This run uses the ASAP7 PDK with modified .lib files. The gates' delay, capacitance and power values were changed, so the results differ from those of the original ASAP7. The other PDK files (.lef, .gds, wire RC) are unchanged.

==> config.mk <==
export PLATFORM = asap7
export DESIGN_NAME = is_uart_tx_arb
export DESIGN_NICKNAME = d
export VERILOG_FILES = /design/src/rtl/is_pkg_uart_controller.sv /design/src/rtl/is_rr_pick.sv /design/src/rtl/is_uart_tx_arb.sv
export SDC_FILE = /design/constraint.sdc
export NUM_CORES = 1
export LEC_CHECK = 0
export ABC_AREA = 1
export BC_NLDM_LIB_FILES = /design/modified/asap7sc7p5t_AO_RVT_FF_nldm_211120.lib /design/modified/asap7sc7p5t_INVBUF_RVT_FF_nldm_220122.lib /design/modified/asap7sc7p5t_OA_RVT_FF_nldm_211120.lib /design/modified/asap7sc7p5t_SIMPLE_RVT_FF_nldm_211120.lib /design/modified/asap7sc7p5t_SEQ_RVT_FF_nldm_220123.lib
export BUFFER_PORTS_ARGS = -buffer_cell BUFx4_ASAP7_75t_R
export CAP_MARGIN = 10
export CORE_MARGIN = 2
export CORE_UTILIZATION = 40
export CORNER = BC
export CTS_CLUSTER_DIAMETER = 20
export DETAILED_ROUTE_END_ITERATION = 10
export PLACE_DENSITY = 0.66
export REMOVE_ABC_BUFFERS = 1
export SETUP_SLACK_MARGIN = 15.0
export SLEW_MARGIN = 25
export SYNTH_ARGS = -nofsm -noshare
export SYNTH_HDL_FRONTEND = slang
export SYNTH_SLANG_ARGS = --single-unit
export TNS_END_PERCENT = 30
==> constraint.sdc <==
# times in ps, capacitances in fF
create_clock -name clk_i -period 170 [get_ports clk_i]
set_clock_uncertainty 20 [all_clocks]
set_input_delay 17 -clock clk_i [delete_from_list [all_inputs] [get_ports clk_i]]
set_output_delay 17 -clock clk_i [all_outputs]
set_load 1 [all_outputs]
==> src/rtl/is_pkg_uart_controller.sv <==
// Shared types and constants for the UART controller and its transmit-side arbiter.
package is_pkg_uart_controller;

    localparam int unsigned DATA_W          = 8;
    localparam int unsigned ARB_TIMEOUT_CYC = 1_000_000;

    typedef enum logic {
        ARB_IDLE = 1'b0,
        ARB_LOCK = 1'b1
    } arb_state_t;

endpackage

==> src/rtl/is_rr_pick.sv <==
// Combinational round-robin picker: first set request at or after rr_ptr_i, with wrap.
module is_rr_pick #(
    parameter int unsigned N     = 2,
    parameter int unsigned PTR_W = (N > 1) ? $clog2(N) : 1
) (
    input  logic [N-1:0]     req_i,
    input  logic [PTR_W-1:0] rr_ptr_i,
    output logic [N-1:0]     pick_o,
    output logic             any_o
);

    logic             w_found;
    logic [PTR_W-1:0] w_idx;

    always_comb begin
        pick_o  = '0;
        w_found = 1'b0;
        w_idx   = '0;
        for (int unsigned i = 0; i < N; i++) begin
            w_idx = PTR_W'((32'(rr_ptr_i) + i) % N);
            if (!w_found && req_i[w_idx]) begin
                pick_o[w_idx] = 1'b1;
                w_found       = 1'b1;
            end
        end
    end

    assign any_o = |req_i;

endmodule

==> src/rtl/is_uart_tx_arb.sv <==
// Message-granular round-robin arbiter sharing one UART transmit handshake between N_REQ byte streams.
module is_uart_tx_arb
    import is_pkg_uart_controller::*;
#(
    parameter int unsigned N_REQ       = 2,
    parameter int unsigned DATA_W      = is_pkg_uart_controller::DATA_W,
    parameter int unsigned TIMEOUT_CYC = is_pkg_uart_controller::ARB_TIMEOUT_CYC
) (
    input  logic                     clk_i,
    input  logic                     rstn_i,
    input  logic [N_REQ-1:0]         req_valid_i,
    input  logic [N_REQ*DATA_W-1:0]  req_data_i,
    input  logic [N_REQ-1:0]         req_last_i,
    output logic [N_REQ-1:0]         req_ready_o,
    output logic [N_REQ-1:0]         grant_o,
    output logic                     busy_o,
    output logic                     timeout_o,
    output logic                     tx_rdy_t_o,
    output logic [DATA_W-1:0]        tx_data_t_o,
    input  logic                     tx_rdy_r_i
);

    localparam int unsigned PTR_W = $clog2(N_REQ);
    localparam int unsigned CNT_W = (TIMEOUT_CYC > 2) ? $clog2(TIMEOUT_CYC) : 1;
    localparam logic [CNT_W-1:0] CNT_MAX = CNT_W'(TIMEOUT_CYC - 1);

    arb_state_t         r_state,   w_state_nxt;
    logic [N_REQ-1:0]   r_grant,   w_grant_nxt;
    logic [PTR_W-1:0]   r_rr_ptr,  w_rr_ptr_nxt;
    logic [CNT_W-1:0]   r_to_cnt,  w_to_cnt_nxt;
    logic               r_timeout, w_timeout_nxt;

    logic [N_REQ-1:0]   w_pick;
    logic               w_any;
    logic [PTR_W-1:0]   w_owner;
    logic [PTR_W-1:0]   w_ptr_after;
    logic [DATA_W-1:0]  w_data_g;
    logic               w_valid_g;
    logic               w_last_g;
    logic               w_lock;
    logic               w_xfer;

    is_rr_pick #(
        .N     (N_REQ),
        .PTR_W (PTR_W)
    ) u_pick (
        .req_i    (req_valid_i),
        .rr_ptr_i (r_rr_ptr),
        .pick_o   (w_pick),
        .any_o    (w_any)
    );

    // Owner index and byte select from the one-hot grant.
    always_comb begin
        w_owner  = '0;
        w_data_g = '0;
        for (int unsigned k = 0; k < N_REQ; k++) begin
            if (r_grant[k]) begin
                w_owner  = PTR_W'(k);
                w_data_g = w_data_g | req_data_i[k*DATA_W +: DATA_W];
            end
        end
    end

    assign w_valid_g   = |(req_valid_i & r_grant);
    assign w_last_g    = |(req_last_i & r_grant);
    assign w_lock      = (r_state == ARB_LOCK);
    assign w_xfer      = w_lock & w_valid_g & tx_rdy_r_i;
    assign w_ptr_after = (w_owner == PTR_W'(N_REQ - 1)) ? '0 : w_owner + PTR_W'(1);

    always_ff @(posedge clk_i or negedge rstn_i) begin
        if (!rstn_i) begin
            r_state   <= ARB_IDLE;
            r_grant   <= '0;
            r_rr_ptr  <= '0;
            r_to_cnt  <= '0;
            r_timeout <= 1'b0;
        end else begin
            r_state   <= w_state_nxt;
            r_grant   <= w_grant_nxt;
            r_rr_ptr  <= w_rr_ptr_nxt;
            r_to_cnt  <= w_to_cnt_nxt;
            r_timeout <= w_timeout_nxt;
        end
    end

    // Last-byte release takes priority; the idle counter only runs while the owner holds valid low.
    always_comb begin
        w_state_nxt   = r_state;
        w_grant_nxt   = r_grant;
        w_rr_ptr_nxt  = r_rr_ptr;
        w_to_cnt_nxt  = '0;
        w_timeout_nxt = 1'b0;
        case (r_state)
            ARB_IDLE: begin
                if (w_any) begin
                    w_grant_nxt = w_pick;
                    w_state_nxt = ARB_LOCK;
                end
            end
            ARB_LOCK: begin
                if (w_xfer && w_last_g) begin
                    w_state_nxt  = ARB_IDLE;
                    w_grant_nxt  = '0;
                    w_rr_ptr_nxt = w_ptr_after;
                end else if (!w_valid_g) begin
                    if (r_to_cnt == CNT_MAX) begin
                        w_state_nxt   = ARB_IDLE;
                        w_grant_nxt   = '0;
                        w_rr_ptr_nxt  = w_ptr_after;
                        w_timeout_nxt = 1'b1;
                    end else begin
                        w_to_cnt_nxt = r_to_cnt + CNT_W'(1);
                    end
                end
            end
            default: begin
                w_state_nxt = ARB_IDLE;
                w_grant_nxt = '0;
            end
        endcase
    end

    assign grant_o     = r_grant;
    assign busy_o      = w_lock;
    assign timeout_o   = r_timeout;
    assign tx_rdy_t_o  = w_lock & w_valid_g;
    assign tx_data_t_o = w_lock ? w_data_g : '0;
    assign req_ready_o = w_lock ? (r_grant & {N_REQ{tx_rdy_r_i}}) : '0;

endmodule

==> asap7_excerpts/config.mk <==
# Some lines of asap7/config.mk
# The design's config.mk overrides what is set with ?=.
export DONT_USE_CELLS          = *x1p*_ASAP7* *xp*_ASAP7*
export DONT_USE_CELLS          += SDF* ICG*
export MIN_ROUTING_LAYER       ?= M2
export MIN_CLK_ROUTING_LAYER   ?= M4
export MAX_ROUTING_LAYER       ?= M7
==> asap7_excerpts/tech.lef <==
# Some lines of asap7/lef/asap7_tech_1x_201209.lef
LAYER M2
  TYPE ROUTING ;
  DIRECTION HORIZONTAL ;
  WIDTH 0.018 ;
  PITCH 0.045 0.036 ;
END M2
LAYER M3
  TYPE ROUTING ;
  DIRECTION VERTICAL ;
  PITCH 0.036 ;
  WIDTH 0.018 ;
END M3
LAYER M4
  TYPE ROUTING ;
  DIRECTION HORIZONTAL ;
  PITCH 0.048 ;
  WIDTH 0.024 ;
END M4
LAYER M5
  TYPE ROUTING ;
  DIRECTION VERTICAL ;
  PITCH 0.048 ;
  WIDTH 0.024 ;
END M5
LAYER M6
  TYPE ROUTING ;
  DIRECTION HORIZONTAL ;
  PITCH 0.064 ;
  WIDTH 0.032 ;
END M6
LAYER M7
  TYPE ROUTING ;
  DIRECTION VERTICAL ;
  PITCH 0.064 ;
  WIDTH 0.032 ;
  TYPE ROUTING ;
  DIRECTION VERTICAL ;
END M7
# Some lines of asap7/lef/asap7sc7p5t_28_R_1x_220121a.lef
SITE asap7sc7p5t
  CLASS CORE ;
  SIZE 0.054 BY 0.270 ;
END asap7sc7p5t
==> asap7_excerpts/setRC.tcl <==
# Some lines of asap7/setRC.tcl
# Resistance in kohm and capacitance in fF, per um of wire. Final timing uses extracted values instead.
set_layer_rc -layer M2 -resistance 4.62311E-02 -capacitance 1.84542E-01
set_layer_rc -layer M3 -resistance 3.63251E-02 -capacitance 1.53955E-01
set_layer_rc -layer M4 -resistance 2.03083E-02 -capacitance 1.89434E-01
set_layer_rc -layer M5 -resistance 1.93005E-02 -capacitance 1.71593E-01
set_layer_rc -layer M6 -resistance 1.18619E-02 -capacitance 1.76146E-01
set_layer_rc -layer M7 -resistance 1.25311E-02 -capacitance 1.47030E-01
set_wire_rc -signal -resistance 3.23151E-02 -capacitance 1.73323E-01
set_wire_rc -clock -resistance 5.13971E-02 -capacitance 1.44549E-01
==> asap7_excerpts/modified/cells.lib <==
/* modified .lib (not the original values) */
/* Excerpt of the modified library that the flow read. It holds, for a selection of cell families,
   the type with the most instances after synthesis (run 1). Some cells of the worst setup path
   after layout (run 1) are included. Some of that path's arcs have their delay table, with only the
   index points near the path's slews and loads. Where several tables fit an arc's edges, the
   slowest sets its delay; tables that set no delay on this path are left out. The other tables are
   samples, cut to their first index points. All files have the units and conditions of the first.
   Everything else is left out. */
/* /design/modified/asap7sc7p5t_AO_RVT_FF_nldm_211120.lib (modified) */
library (asap7sc7p5t_AO_RVT_FF_nldm_211120) {
  delay_model : table_lookup;
  capacitive_load_unit (1,ff);
  leakage_power_unit : "1pW";
  time_unit : "1ps";
  voltage_unit : "1V";
  input_threshold_pct_fall : 50;
  input_threshold_pct_rise : 50;
  nom_voltage : 0.77;
  output_threshold_pct_fall : 50;
  output_threshold_pct_rise : 50;
  slew_lower_threshold_pct_fall : 10;
  slew_lower_threshold_pct_rise : 10;
  slew_upper_threshold_pct_fall : 90;
  slew_upper_threshold_pct_rise : 90;
  lu_table_template (delay_template_7x7_x1) {
    variable_1 : input_net_transition;
    variable_2 : total_output_net_capacitance;
  }
  cell (AO22x1_ASAP7_75t_R) {
    area : 0.13122;
    leakage_power () {
      value : 91.2846;
    }
    pin (Y) {
      direction : output;
      function : "(A1 * A2) + (B1 * B2)";
      max_capacitance : 46.08;
      timing () {
        related_pin : "B2";
        timing_sense : positive_unate;
        timing_type : combinational;
        when : "(!A1 * A2 * B1)";
        cell_fall (delay_template_7x7_x1) {
          index_1 ("5, 10, 20");
          index_2 ("0.72, 1.44, 2.88");
          values ( \
            "18.9146, 21.5169, 25.8836", \
            "20.3738, 22.9617, 27.3495", \
            "23.7249, 26.2735, 30.6464" \
          );
        }
      }
    }
    pin (A1) {
      direction : input;
      capacitance : 0.332097;
      rise_capacitance : 0.332097;
      fall_capacitance : 0.33191;
    }
    pin (A2) {
      direction : input;
      capacitance : 0.360874;
      rise_capacitance : 0.356444;
      fall_capacitance : 0.360874;
    }
    pin (B1) {
      direction : input;
      capacitance : 0.351589;
      rise_capacitance : 0.351589;
      fall_capacitance : 0.347435;
    }
    pin (B2) {
      direction : input;
      capacitance : 0.372903;
      rise_capacitance : 0.372903;
      fall_capacitance : 0.372442;
    }
  }
}
/* /design/modified/asap7sc7p5t_INVBUF_RVT_FF_nldm_220122.lib (modified) */
library (asap7sc7p5t_INVBUF_RVT_FF_nldm_211120) {
  lu_table_template (delay_template_7x7_x1) {
    variable_1 : input_net_transition;
    variable_2 : total_output_net_capacitance;
  }
  power_lut_template (power_template_7x7_x1) {
    variable_1 : input_transition_time;
    variable_2 : total_output_net_capacitance;
  }
  cell (BUFx2_ASAP7_75t_R) {
    area : 0.0729;
    leakage_power () {
      value : 104.374;
    }
    pin (Y) {
      direction : output;
      function : "A";
      max_capacitance : 92.16;
    }
    pin (A) {
      direction : input;
      capacitance : 0.41547;
      rise_capacitance : 0.41547;
      fall_capacitance : 0.415228;
    }
  }
  cell (BUFx6f_ASAP7_75t_R) {
    area : 0.1458;
    pin (Y) {
      direction : output;
      function : "A";
      max_capacitance : 184.32;
      timing () {
        related_pin : "A";
        timing_sense : positive_unate;
        timing_type : combinational;
        cell_fall (delay_template_7x7_x1) {
          index_1 ("5, 10, 20");
          index_2 ("2.88, 5.76");
          values ( \
            "9.56292, 10.9003", \
            "10.9594, 12.287", \
            "13.4813, 14.8295" \
          );
        }
      }
    }
    pin (A) {
      direction : input;
      capacitance : 0.959875;
      rise_capacitance : 0.959875;
      fall_capacitance : 0.957326;
    }
  }
  cell (INVx1_ASAP7_75t_R) {
    area : 0.04374;
    leakage_power () {
      value : 25.7668;
    }
    pin (Y) {
      direction : output;
      function : "!A";
      max_capacitance : 46.08;
      internal_power () {
        related_pin : "A";
        rise_power (power_template_7x7_x1) {
          index_1 ("5, 10, 20");
          index_2 ("0.72, 1.44, 2.88");
          values ( \
            "0.173287, 0.178469, 0.182722", \
            "0.166845, 0.169964, 0.173121", \
            "0.169095, 0.170314, 0.171331" \
          );
        }
      }
    }
    pin (A) {
      direction : input;
      capacitance : 0.717902;
      rise_capacitance : 0.717862;
      fall_capacitance : 0.717902;
    }
  }
  cell (INVx2_ASAP7_75t_R) {
    area : 0.05832;
    pin (Y) {
      direction : output;
      function : "!A";
      max_capacitance : 92.16;
      timing () {
        related_pin : "A";
        timing_sense : negative_unate;
        timing_type : combinational;
        cell_fall (delay_template_7x7_x1) {
          index_1 ("10, 20, 40");
          index_2 ("1.44, 2.88, 5.76, 11.52");
          values ( \
            "4.52701, 6.23721, 9.03685, 14.4943", \
            "5.69255, 7.97498, 11.4623, 17.0183", \
            "7.14397, 10.2285, 14.8849, 21.8574" \
          );
        }
      }
    }
    pin (A) {
      direction : input;
      capacitance : 1.38647;
      rise_capacitance : 1.38546;
      fall_capacitance : 1.38647;
    }
  }
}
/* /design/modified/asap7sc7p5t_OA_RVT_FF_nldm_211120.lib (modified) */
library (asap7sc7p5t_OA_RVT_FF_nldm_211120) {
  lu_table_template (delay_template_7x7_x1) {
    variable_1 : input_net_transition;
    variable_2 : total_output_net_capacitance;
  }
  cell (OAI21x1_ASAP7_75t_R) {
    area : 0.11664;
    leakage_power () {
      value : 74.1754;
    }
    pin (Y) {
      direction : output;
      function : "(!A1 * !A2) + (!B)";
      max_capacitance : 46.08;
      timing () {
        related_pin : "A1";
        timing_sense : negative_unate;
        timing_type : combinational;
        cell_rise (delay_template_7x7_x1) {
          index_1 ("5, 10, 20");
          index_2 ("0.72, 1.44");
          values ( \
            "6.86169, 8.58604", \
            "8.21657, 9.91386", \
            "10.4777, 12.5771" \
          );
        }
      }
    }
    pin (A1) {
      direction : input;
      capacitance : 1.00376;
      rise_capacitance : 1.00376;
      fall_capacitance : 0.992185;
    }
    pin (A2) {
      direction : input;
      capacitance : 0.873925;
      rise_capacitance : 0.872864;
      fall_capacitance : 0.873925;
    }
    pin (B) {
      direction : input;
      capacitance : 1.1169;
      rise_capacitance : 1.1164;
      fall_capacitance : 1.1169;
    }
  }
}
/* /design/modified/asap7sc7p5t_SIMPLE_RVT_FF_nldm_211120.lib (modified) */
library (asap7sc7p5t_SIMPLE_RVT_FF_nldm_250407) {
  lu_table_template (delay_template_7x7) {
    variable_1 : input_net_transition;
    variable_2 : total_output_net_capacitance;
  }
  power_lut_template (power_template_7x7) {
    variable_1 : input_transition_time;
    variable_2 : total_output_net_capacitance;
  }
  cell (AND2x2_ASAP7_75t_R) {
    area : 0.08748;
    cell_leakage_power : 68.5421;
    leakage_power () {
      value : 68.5421;
    }
    pin (Y) {
      direction : output;
      function : "(A * B)";
      max_capacitance : 92.16;
      timing () {
        related_pin : "A";
        timing_sense : positive_unate;
        timing_type : combinational;
        cell_fall (delay_template_7x7) {
          index_1 ("5, 10");
          index_2 ("1.44, 2.88, 5.76");
          values ( \
            "16.4157, 18.9201, 23.1771", \
            "18.3037, 20.8082, 25.0703" \
          );
        }
      }
    }
    pin (A) {
      direction : input;
      capacitance : 0.401524;
      rise_capacitance : 0.401524;
      fall_capacitance : 0.393508;
    }
    pin (B) {
      direction : input;
      capacitance : 0.409678;
      rise_capacitance : 0.409059;
      fall_capacitance : 0.409678;
    }
  }
  cell (NAND2x1_ASAP7_75t_R) {
    area : 0.08748;
    cell_leakage_power : 59.1485;
    leakage_power () {
      value : 59.1485;
    }
    pin (Y) {
      direction : output;
      function : "(!A) + (!B)";
      max_capacitance : 46.08;
      timing () {
        related_pin : "A";
        timing_sense : negative_unate;
        timing_type : combinational;
        cell_rise (delay_template_7x7) {
          index_1 ("5, 10");
          index_2 ("0.72, 1.44");
          values ( \
            "5.50601, 6.92761", \
            "6.66973, 8.09982" \
          );
        }
      }
      internal_power () {
        related_pin : "B";
        rise_power (power_template_7x7) {
          index_1 ("5, 10, 20");
          index_2 ("0.72, 1.44");
          values ( \
            "0.152805, 0.167066", \
            "0.139367, 0.15174", \
            "0.134617, 0.142018" \
          );
        }
      }
    }
    pin (A) {
      direction : input;
      capacitance : 0.798445;
      rise_capacitance : 0.798445;
      fall_capacitance : 0.773529;
    }
    pin (B) {
      direction : input;
      capacitance : 0.799607;
      rise_capacitance : 0.798416;
      fall_capacitance : 0.799607;
    }
  }
  cell (NOR2x2_ASAP7_75t_R) {
    area : 0.1458;
    cell_leakage_power : 72.4812;
    leakage_power () {
      value : 72.4812;
    }
    pin (Y) {
      direction : output;
      function : "(!A * !B)";
      max_capacitance : 92.16;
      timing () {
        related_pin : "A";
        timing_sense : negative_unate;
        timing_type : combinational;
        cell_rise (delay_template_7x7) {
          index_1 ("5, 10, 20");
          index_2 ("1.44, 2.88");
          values ( \
            "8.74202, 11.2101", \
            "10.2803, 12.8343", \
            "12.2667, 15.3217" \
          );
        }
      }
    }
    pin (A) {
      direction : input;
      capacitance : 2.25589;
      rise_capacitance : 2.18149;
      fall_capacitance : 2.25589;
    }
    pin (B) {
      direction : input;
      capacitance : 2.38244;
      rise_capacitance : 2.38244;
      fall_capacitance : 2.37793;
    }
  }
  cell (OR3x1_ASAP7_75t_R) {
    area : 0.08748;
    cell_leakage_power : 69.1664;
    leakage_power () {
      value : 69.1664;
    }
    pin (Y) {
      direction : output;
      function : "(A) + (B) + (C)";
      max_capacitance : 46.08;
      timing () {
        related_pin : "A";
        timing_sense : positive_unate;
        timing_type : combinational;
        cell_rise (delay_template_7x7) {
          index_1 ("5, 10");
          index_2 ("0.72, 1.44");
          values ( \
            "11.3835, 13.7554", \
            "12.9871, 15.362" \
          );
        }
      }
    }
    pin (A) {
      direction : input;
      capacitance : 0.47066;
      rise_capacitance : 0.47066;
      fall_capacitance : 0.469776;
    }
    pin (B) {
      direction : input;
      capacitance : 0.441495;
      rise_capacitance : 0.433051;
      fall_capacitance : 0.441495;
    }
    pin (C) {
      direction : input;
      capacitance : 0.465313;
      rise_capacitance : 0.455877;
      fall_capacitance : 0.465313;
    }
  }
  cell (TIEHIx1_ASAP7_75t_R) {
    area : 0.04374;
    cell_leakage_power : 1.01187;
    leakage_power () {
      value : 1.01187;
    }
    pin (H) {
      direction : output;
      function : "1";
    }
  }
  cell (XOR2x2_ASAP7_75t_R) {
    area : 0.16038;
    cell_leakage_power : 179.801;
    leakage_power () {
      value : 179.801;
    }
    pin (Y) {
      direction : output;
      function : "(A * !B) + (!A * B)";
      max_capacitance : 92.16;
      timing () {
        related_pin : "A";
        timing_sense : non_unate;
        timing_type : combinational;
        cell_rise (delay_template_7x7) {
          index_1 ("5, 10, 20");
          index_2 ("1.44, 2.88, 5.76");
          values ( \
            "23.0015, 25.5757, 29.9579", \
            "24.4626, 27.0409, 31.4222", \
            "27.0036, 29.5841, 33.9682" \
          );
        }
      }
    }
    pin (A) {
      direction : input;
      capacitance : 0.816577;
      rise_capacitance : 0.75335;
      fall_capacitance : 0.816577;
    }
    pin (B) {
      direction : input;
      capacitance : 0.887027;
      rise_capacitance : 0.887027;
      fall_capacitance : 0.881664;
    }
  }
}
/* /design/modified/asap7sc7p5t_SEQ_RVT_FF_nldm_220123.lib (modified) */
library (asap7sc7p5t_SEQ_RVT_FF_nldm_220123) {
  lu_table_template (delay_template_7x7) {
    variable_1 : input_net_transition;
    variable_2 : total_output_net_capacitance;
  }
  power_lut_template (passive_power_template_7x1) {
    variable_1 : input_transition_time;
  }
  cell (DFFASRHQNx1_ASAP7_75t_R) {
    area : 0.37908;
    leakage_power () {
      value : 146.817;
    }
    pin (QN) {
      direction : output;
      function : "IQN";
      max_capacitance : 46.08;
      timing () {
        related_pin : "CLK";
        timing_sense : non_unate;
        timing_type : rising_edge;
        cell_rise (delay_template_7x7) {
          index_1 ("20, 40");
          index_2 ("1.44, 2.88");
          values ( \
            "48.2859, 54.5844", \
            "52.5268, 58.827" \
          );
        }
      }
    }
    pin (CLK) {
      direction : input;
      capacitance : 0.427679;
      rise_capacitance : 0.427679;
      fall_capacitance : 0.427514;
      internal_power () {
        when : "(!D * !RESETN * !SETN * !QN)";
        rise_power (passive_power_template_7x1) {
          index_1 ("5, 10");
          values ( \
            "0.364605, 0.359329" \
          );
        }
      }
    }
    pin (D) {
      direction : input;
      capacitance : 0.529915;
      rise_capacitance : 0.529915;
      fall_capacitance : 0.527434;
    }
    pin (RESETN) {
      direction : input;
      capacitance : 0.682473;
      rise_capacitance : 0.682473;
      fall_capacitance : 0.680258;
    }
    pin (SETN) {
      direction : input;
      capacitance : 0.989791;
      rise_capacitance : 0.987793;
      fall_capacitance : 0.989791;
    }
    ff (IQN,IQNN) {
      clear : "!SETN";
      clocked_on : "CLK";
      next_state : "!D";
      preset : "!RESETN";
    }
  }
}
The following results are with the modified .lib, not the original.
* Use of the excerpt's cells after synthesis (run 1)
** Instances and area
- NAND2x1 :: count 76, area 6.648 µm²
- INVx1 :: count 68, area 2.974 µm²
- INVx2 :: count 29, area 1.691 µm²
- DFFASRHQNx1 :: count 25, area 9.477 µm²
- AND2x2 :: count 9, area 0.787 µm²
- AO22x1 :: count 8, area 1.050 µm²
- OAI21x1 :: count 5, area 0.583 µm²
- BUFx2 :: count 4, area 0.292 µm²
- OR3x1 :: count 3, area 0.262 µm²
- XOR2x2 :: count 2, area 0.321 µm²
- BUFx6f :: count 1, area 0.146 µm²
- NOR2x2 :: count 1, area 0.146 µm²
- TIEHIx1 :: count 1, area 0.044 µm²
- types not in the excerpt (11) :: count 49, area 7.713 µm²
- total :: count 281, area 32.134 µm²

* Slew, load and delay along the final worst setup path (run 1)
Loads are pin plus wire capacitance. Wire resistance can move a delay away from a plain table lookup.
** Launch
- Kind :: register to output
- Clock arrival at the launching flip-flop :: 27.6 ps
** Arcs
- DFFASRHQNx1 :: arc CLK to QN, edge in and out rise to rise, input wire delay 0.0 ps, input slew 23.3 ps, output load 2.09 fF, arc delay 51.7 ps
- INVx2 :: arc A to Y, edge in and out rise to fall, input wire delay 0.2 ps, input slew 24.5 ps, output load 2.89 fF, arc delay 8.4 ps
- BUFx6f :: arc A to Y, edge in and out fall to fall, input wire delay 0.3 ps, input slew 10.6 ps, output load 3.15 fF, arc delay 11.2 ps
- AO22x1 :: arc B2 to Y, edge in and out fall to fall, input wire delay 0.1 ps, input slew 5.0 ps, output load 0.46 fF, arc delay 18.0 ps
- AND2x2 :: arc A to Y, edge in and out fall to fall, input wire delay 0.0 ps, input slew 7.5 ps, output load 1.13 fF, arc delay 16.8 ps
- BUFx6f :: arc A to Y, edge in and out fall to fall, input wire delay 0.1 ps, input slew 7.2 ps, output load 1.59 fF, arc delay 9.5 ps
** End of the path
- Arrival time :: 144.2 ps
- Data required time :: 133.0 ps
- Path slack :: -11.2 ps

The following results are with the modified .lib, not the original.
==> results of run 1 <==
flip-flops by register name, summed over array words and instances, names as in the netlist:
register   count
r_to_cnt      20
r_rr_ptr       1
busy_o         1
timeout_o      1
grant_o        2
area by class of cell:
class,count,share of cell area
multi-input combinational,149,0.382
tie,25,0.0239
timing repair buffer,103,0.230
inverter,100,0.109
sequential,25,0.207
clock buffer,4,0.00702
tap,64,0.0409
synth_stat cells:
master	number	area share
OR2x2	1	0.0027
DFFASRHQNx1	25	0.29
INVx3	1	0.0023
TIEHIx1	1	0.0014
NAND2x1	76	0.21
NAND3x1	18	0.090
NAND3x2	5	0.045
NOR2x2	1	0.0045
INVx6	1	0.0036
OAI21x1	5	0.018
AO22x1	8	0.033
XOR2x1	1	0.0054
BUFx2	4	0.0091
XOR2x2	2	0.010
BUFx12f	1	0.0082
AO21x1	4	0.011
NAND2x2	12	0.054
OR3x1	3	0.0082
AND2x2	9	0.025
INVx2	29	0.053
AOI21x1	4	0.015
INVx1	68	0.093
INVx4	1	0.0027
BUFx6f	1	0.0045
kinds of logic (layout without fill, tap and decap cells):
group / after synthesis / after routing / synth area share
simple gates: 125 / 125 / 0.436
compound gates: 21 / 21 / 0.0762
flops: 25 / 25 / 0.295
other cells: 1 / 25 / 0.00136
buf+inv: 106 / 207 / 0.176
xor+xnor: 3 / 3 / 0.0154
report_power, final:
| part | total, W | switching [W] | internal, W |
|---|---|---|---|
| logic | 0.000609 | 0.000309 | 0.000300 |
| registers | 0.000216 | 0.0000170 | 0.000199 |
| clock network | 0.0000847 | 0.0000615 | 0.0000232 |
| total | 0.000910 | 0.000388 | 0.000522 |
through the flow:
stage	cell area, um2	power (W)
after floorplan	32.5	0.000517
after global placement	41.0	0.000658
after detailed placement	41.0	0.000661
after global routing	45.7	0.000955
after CTS	45.1	0.000888
final	45.7	0.000910
routing by layer:
metal,vias to the layer above,track usage
M1,1008,-
M2,1239,0.0957
M3,80,0.103
M4,29,0.0100
M5,0,0.0112
M6,0,0
M7,-,0
path summary, 6_finish.rpt:
kind	slack, ps	depth (start not counted)	end
worst min-delay path	2	6	timeout_o$_DFF_PN0_
worst max-delay path	-11	5	tx_data_t_o[6]
min in group asynchronous	6	5	r_to_cnt[11]$_DFF_PN0_
worst max register to register	-9	13	grant_o[1]$_DFFE_PN0P_
worst min register to register	27	3	r_rr_ptr$_DFFE_PN0P_
max in group asynchronous	108	5	r_rr_ptr$_DFFE_PN0P_
worst max-delay path: cells and delay by family, from the launching register on:
family / cells / cell delay, ps
buffers and inverters: 3 / 29
AND/OR/NAND/NOR: 1 / 17
AO/OA/AOI/OAI: 1 / 18
flip-flops: 1 / 52
what timing repair did:
action | in CTS | in global routing
gates cloned | 2 | 0
setup buffers | 17 | 2
gates resized for setup | 34 | 10
hold buffers | 12 | 0
pin swaps | 12 | 12
endpoints found under the hold margin | 30 | 0
setup endpoints to repair | 38 | 39
==> impl_results.md, run 1 <==
* GPL Wtd Cong at 0.551
* Clock root cell: BUFx2
* Commonest non-fill, non-tap cells in the layout: 74 x NAND2x1, 66 x INVx1, 41 x BUFx3
* Share of layout cells above drive strength 1 at 0.436
* Number of library cell types mapped by synthesis at 24
* DR vias/cell at 5.01
* MaxCap Viol Count at 0
* M4 wire length at 35 um
* Type of the tightest min-delay check: in2reg
* Vias in the first global route at around 2300
* Cells after Synth at 281
* Hold Worst Slack at between 2 and 2.5 ps
* Top Ports at 38
* FF+latch area at 9.48 um2
* DRT M2 WL at 231 um
* Outcome: finished with violations
* Worst r2r src: grant_o[1]$_DFFE_PN0P_
* Highest metal used: M5
* Standard-cell row count at 32
* Clock latency on the worst-skew pair at 29 ps
* H-tree depth at 1
* Die height at 13.0 um
* DR WL M3 at 321 um
* Routed WL per cell at 1.31 um
* CP most frequent cell: BUFx6f
* Drt pass-1 iters at 3
* CP Class: reg2out
* Syn avg cell area at around 0.11 um2
* # setup viols final at 31
* Setup WS pre-CTS at -1.09 ps
* Slowest cell on the critical path: DFFASRHQNx1
* Remaining DRCs at 0
* Sequential share of the synthesized area at 0.295
* Synth Cell Area at around 32 um2
* Final core utilization at 0.593
* Sequence of cells on the critical path: INVx2 > BUFx6f > AO22x1 > AND2x2 > BUFx6f
* Power density over the cells at 19900 mW/mm2
* Worst setup SP type: register
* Final-report hold violation count at 0
* Pleak at 28.2 nW
* Worst relative slew slack at 0.814
* Hold path start: req_valid_i[1]
* #FFs+latches synth at 25
* Non-Filler Instances at 470
* Layout area overhead at 42.2%
* Port Buffer Count at 37
* Slew Viols, Final at 0
* First-pass GRT wire length at 1020 um
* Layout Nets at 430
* WP data arrival at 144 ps
* GRT overflow at 0
* Clk pin slew, worst setup/hold paths at 23 ps
* Crit path time final at 181 ps
* CTS Buf Count at 3
* Critical path origin: grant_o[0]$_DFFE_PN0P_
* Clock sinks at 25
* CTS tree: done
* RSZ-0062 raised after global routing: yes
* Multi-input gate area at approximately 17 um2
* Worst VDD drop at around 5.4 mV
* Fill cells at ~430
* Crit-path max cell delay at between 50 and 60 ps
* Post-route setup slack at -11.2 ps
* Core Box Area at 77.0 um2
* Yosys Warn Count at 1
* 1st-iter DRT viols at 22
* # diodes at 0
* Final setup TNS at -187 ps
* Slew @ Worst Pin at 59.6 ps
* Dpl hpwl at 478 um
* CP required at about 130 ps
* Starting Density at 0.417
* Crit. End Element: primary output
* Die W at between 10 and 15 um
* DR vias at between 2000 and 2500
* Tcrit/Tclk final at 1.07
* Maximum clock frequency at 5.52 GHz
* Post-Place Cells at 433
* Crit path max fanout at 5
* Final ANT Viol Nets at 0
* Largest net degree at the start of global routing at 26
* Violated checks: setup timing
* Commonest non-fill, non-tap cell in the layout: NAND2x1
* Die area at 168 um2
* Total GRT Usage at 0.0458
* CTS max path bufs at 2
* WL final at 618 um
No activity file was read; power rests on OpenSTA's default activity.
==> run 2, diff against run 1 <==
--- a/config.mk
+++ b/config.mk
@@ -8,7 +8,7 @@
 export ABC_AREA = 1
 export BC_NLDM_LIB_FILES = /design/modified/asap7sc7p5t_AO_RVT_FF_nldm_211120.lib /design/modified/asap7sc7p5t_INVBUF_RVT_FF_nldm_220122.lib /design/modified/asap7sc7p5t_OA_RVT_FF_nldm_211120.lib /design/modified/asap7sc7p5t_SIMPLE_RVT_FF_nldm_211120.lib /design/modified/asap7sc7p5t_SEQ_RVT_FF_nldm_220123.lib
 export BUFFER_PORTS_ARGS = -buffer_cell BUFx4_ASAP7_75t_R
-export CAP_MARGIN = 10
+export CAP_MARGIN = 20
 export CORE_MARGIN = 2
 export CORE_UTILIZATION = 40
 export CORNER = BC
@@ -21,4 +21,3 @@
 export SYNTH_ARGS = -nofsm -noshare
 export SYNTH_HDL_FRONTEND = slang
 export SYNTH_SLANG_ARGS = --single-unit
-export TNS_END_PERCENT = 30
The following results are with the modified .lib, not the original.
==> run 2 against run 1 <==
Net effect: the flow still finishes with violations (setup timing); sequential share of layout area down 0.38 points; core utilization up 1.1 points; critical path type unchanged; highest routed layer unchanged; first-iteration DRC count down 4.5%; total power up 6.0%; critical path depth unchanged; cell count up 0.64%; largest cell class unchanged.
==> impl_results.md, run 2 (synthesis gave the netlist of run 1 again) <==
* Final setup TNS at -213 ps (-26.2 ps)
* Slowest cell on the critical path: DFFASRHQNx1
* CTS tree: done
* Top reg by flops: r_to_cnt
* Seq pwr share at 0.224 (-0.014)
* Clock root cell: BUFx2
* Clk pin slew, worst setup/hold paths at 23 ps (about the same)
* GRT overflow at 0 (unchanged)
* Die height at 13.0 um (unchanged)
* Dpl hpwl at 478 um (unchanged)
* DR vias/cell at 4.93 (-1.6%)
* CP required at 133 ps (about the same)
* Remaining DRCs at 0 (unchanged)
* Combinational share of power at 0.687 (+0.018)
* Standard-cell row count at 32 (unchanged)
* GPL Wtd Cong at 0.551 (unchanged)
* Post-Place Cells at 433 (unchanged)
* 1st-iter DRT viols at 21 (-4.5%)
* CP most frequent cell: BUFx6f
* CTS max path bufs at 2 (unchanged)
* Violated checks: setup timing
* # diodes at 0 (unchanged)
* CTS Buf Count at 3 (unchanged)
* Worst r2r src: grant_o[1]$_DFFE_PN0P_
* Layout area overhead at 44.8%
* H-tree depth at 1 (unchanged)
* Crit path time final at 183 ps (+2.08 ps)
* Worst relative slew slack at 0.815 (+0.00158)
* Critical path origin: grant_o[0]$_DFFE_PN0P_
* Int Power at 0.000559 W (+7.1%)
* Maximum clock frequency at 5.45 GHz (-1.1%)
* CP top delay family: flip-flops
* Vias in the first global route at 2374 (+1.9%)
* Die W at 13.0 um (unchanged)
* Top Ports at 38 (unchanged)
* Slew Viols, Final at 0 (unchanged)
* Sequence of cells on the critical path: INVx2 > BUFx6f > AO22x2 > AND2x4 > BUFx6f
* Clock latency on the worst-skew pair at 29 ps (about the same)
* Core Box Area at 77.0 um2 (unchanged)
* Clock power frac at 0.088 (-0.005)
* Post-route setup slack at -13.3 ps (-2.08 ps)
* Commonest non-fill, non-tap cell in the layout: NAND2x1
* Port Buffer Count at 37 (unchanged)
* WP data arrival at 146 ps (+2 ps)
* RSZ-0062 raised after global routing: yes
* Worst setup SP type: register
* Drt pass-1 iters at 2 (-1)
* Slew @ Worst Pin at 59.1 ps (-0.506 ps)
* Worst path bufs/invs at 3 (unchanged)
* Tcrit/Tclk final at 1.08 (+0.0122)
* Commonest non-fill, non-tap cells in the layout: 72 x NAND2x1, 65 x INVx1, 42 x BUFx3
* CP Class: reg2out
* Crit. End Element: primary output
* Final ANT Viol Nets at 0 (unchanged)
* Final-report hold violation count at 0 (unchanged)
* Crit path max fanout at 5 (unchanged)
* Sw frac at 0.421 (-0.00544)
* Type of the tightest min-delay check: in2reg
* Hold path start: tx_rdy_r_i
* Share of layout cells above drive strength 1 at 0.445 (+0.00903)
* Layout Nets at 433 (+0.70%)
* MaxCap Viol Count at 0 (unchanged)
* Clock sinks at 25 (unchanged)
* Power density over the cells at 20700 mW/mm2 (+4.1%)
* Max reg flops at 20 (unchanged)
* Net load switching power at 0.000406 W (+4.7%)
* Non-Filler Instances at 473 (+0.64%)
* Worst VDD drop at 5.88 mV (+8.0%)
* Largest net degree at the start of global routing at 26 (unchanged)
* Routed WL per cell at 1.33 um (+0.97%)
* # setup viols final at 28 (-9.7%)
* Hold Worst Slack at 1.54 ps (-0.590 ps)
* Crit-path max cell delay at 52 ps (about the same)
* Die area at 168 um2 (unchanged)
* WL final at 628 um (+1.6%)
* Pleak at 29.2 nW (+3.4%)
* Starting Density at 0.417 (unchanged)
* Total GRT Usage at 0.0467 (+0.000871)
* First-pass GRT wire length at 1040 um (+2.2%)
* Power, Total at 0.000965 W (+6.0%)
* DR vias at 2333 (-0.98%)
* Outcome: finished with violations
## run 2: changes by cell type in the layout (fill, tap and decap cells not counted), sizes merged
cell / delta
BUF: +3
## run 2: power by group through the flow
stage                     combinational [W]  sequential [W]  clock (W)
after floorplan                    0.000286        0.000231          0
after global routing               0.000699        0.000218  0.0000938
after CTS                          0.000642        0.000216  0.0000865
after global placement             0.000437        0.000221          0
after detailed placement           0.000440        0.000221          0
final                              0.000663        0.000216  0.0000852
## run 2: timing repair
item / in CTS / in global routing
pin swaps: 18 / 14
hold buffers: 9 / 0
hold endpoints to repair: 30 / 0
gates cloned: 2 / 0
resized for setup: 50 / 8
setup buffers: 24 / 1
setup endpoints to repair: 38 / 39
## run 2: path summary, 6_finish.rpt
path / to / slack (ps) / cells past startpoint
hold reg to reg: r_rr_ptr$_DFFE_PN0P_ / 27 / 3
setup / recovery: tx_data_t_o[3] / -13 / 5
setup reg to reg: grant_o[1]$_DFFE_PN0P_ / -9 / 13
hold / removal: r_rr_ptr$_DFFE_PN0P_ / 2 / 8
max in group asynchronous: r_rr_ptr$_DFFE_PN0P_ / 108 / 5
min in group asynchronous: r_to_cnt[11]$_DFF_PN0_ / 6 / 5
## run 2: final cells by class
cell class                 count  area [um2]
fill                         424        30.4
multi-input combinational    149        17.5
timing repair buffer         106        11.3
sequential                    25        9.48
inverter                     100        5.00
tap                           64        1.87
tie                           25        1.09
clock buffer                   4       0.321
## run 2: worst register-to-register path, stage delays in order, from the launching register on
cell,delay (ps)
DFFASRHQNx1,51
INVx2,8
BUFx6f,11
BUFx6f,9
BUFx6f,9
NAND2x2,4
AOI21x1,10
NAND2x2,9
NAND2x1,5
INVx1,6
OAI21x1,7
NAND2x1,8
NAND2x1,5
NAND2x1,5
## run 2: routing by layer
layer,global-route usage,up-vias,wire [um]
M7,0,-,0
M5,0.0112,0,32
M6,0,0,0
M2,0.0974,1213,233
M3,0.105,75,324
M1,-,1014,-
M4,0.0100,31,38
## run 2: stage by stage
stage | util | worst slack (ps) | area [um2]
floorplan | - | -3.75 | 32.5
global placement | 0.533 | 0.408 | 41.0
detailed placement | 0.533 | -1.09 | 41.0
CTS | 0.600 | -11.8 | 46.2
global route | 0.605 | -18.6 | 46.5
finish | 0.605 | -13.3 | 46.5
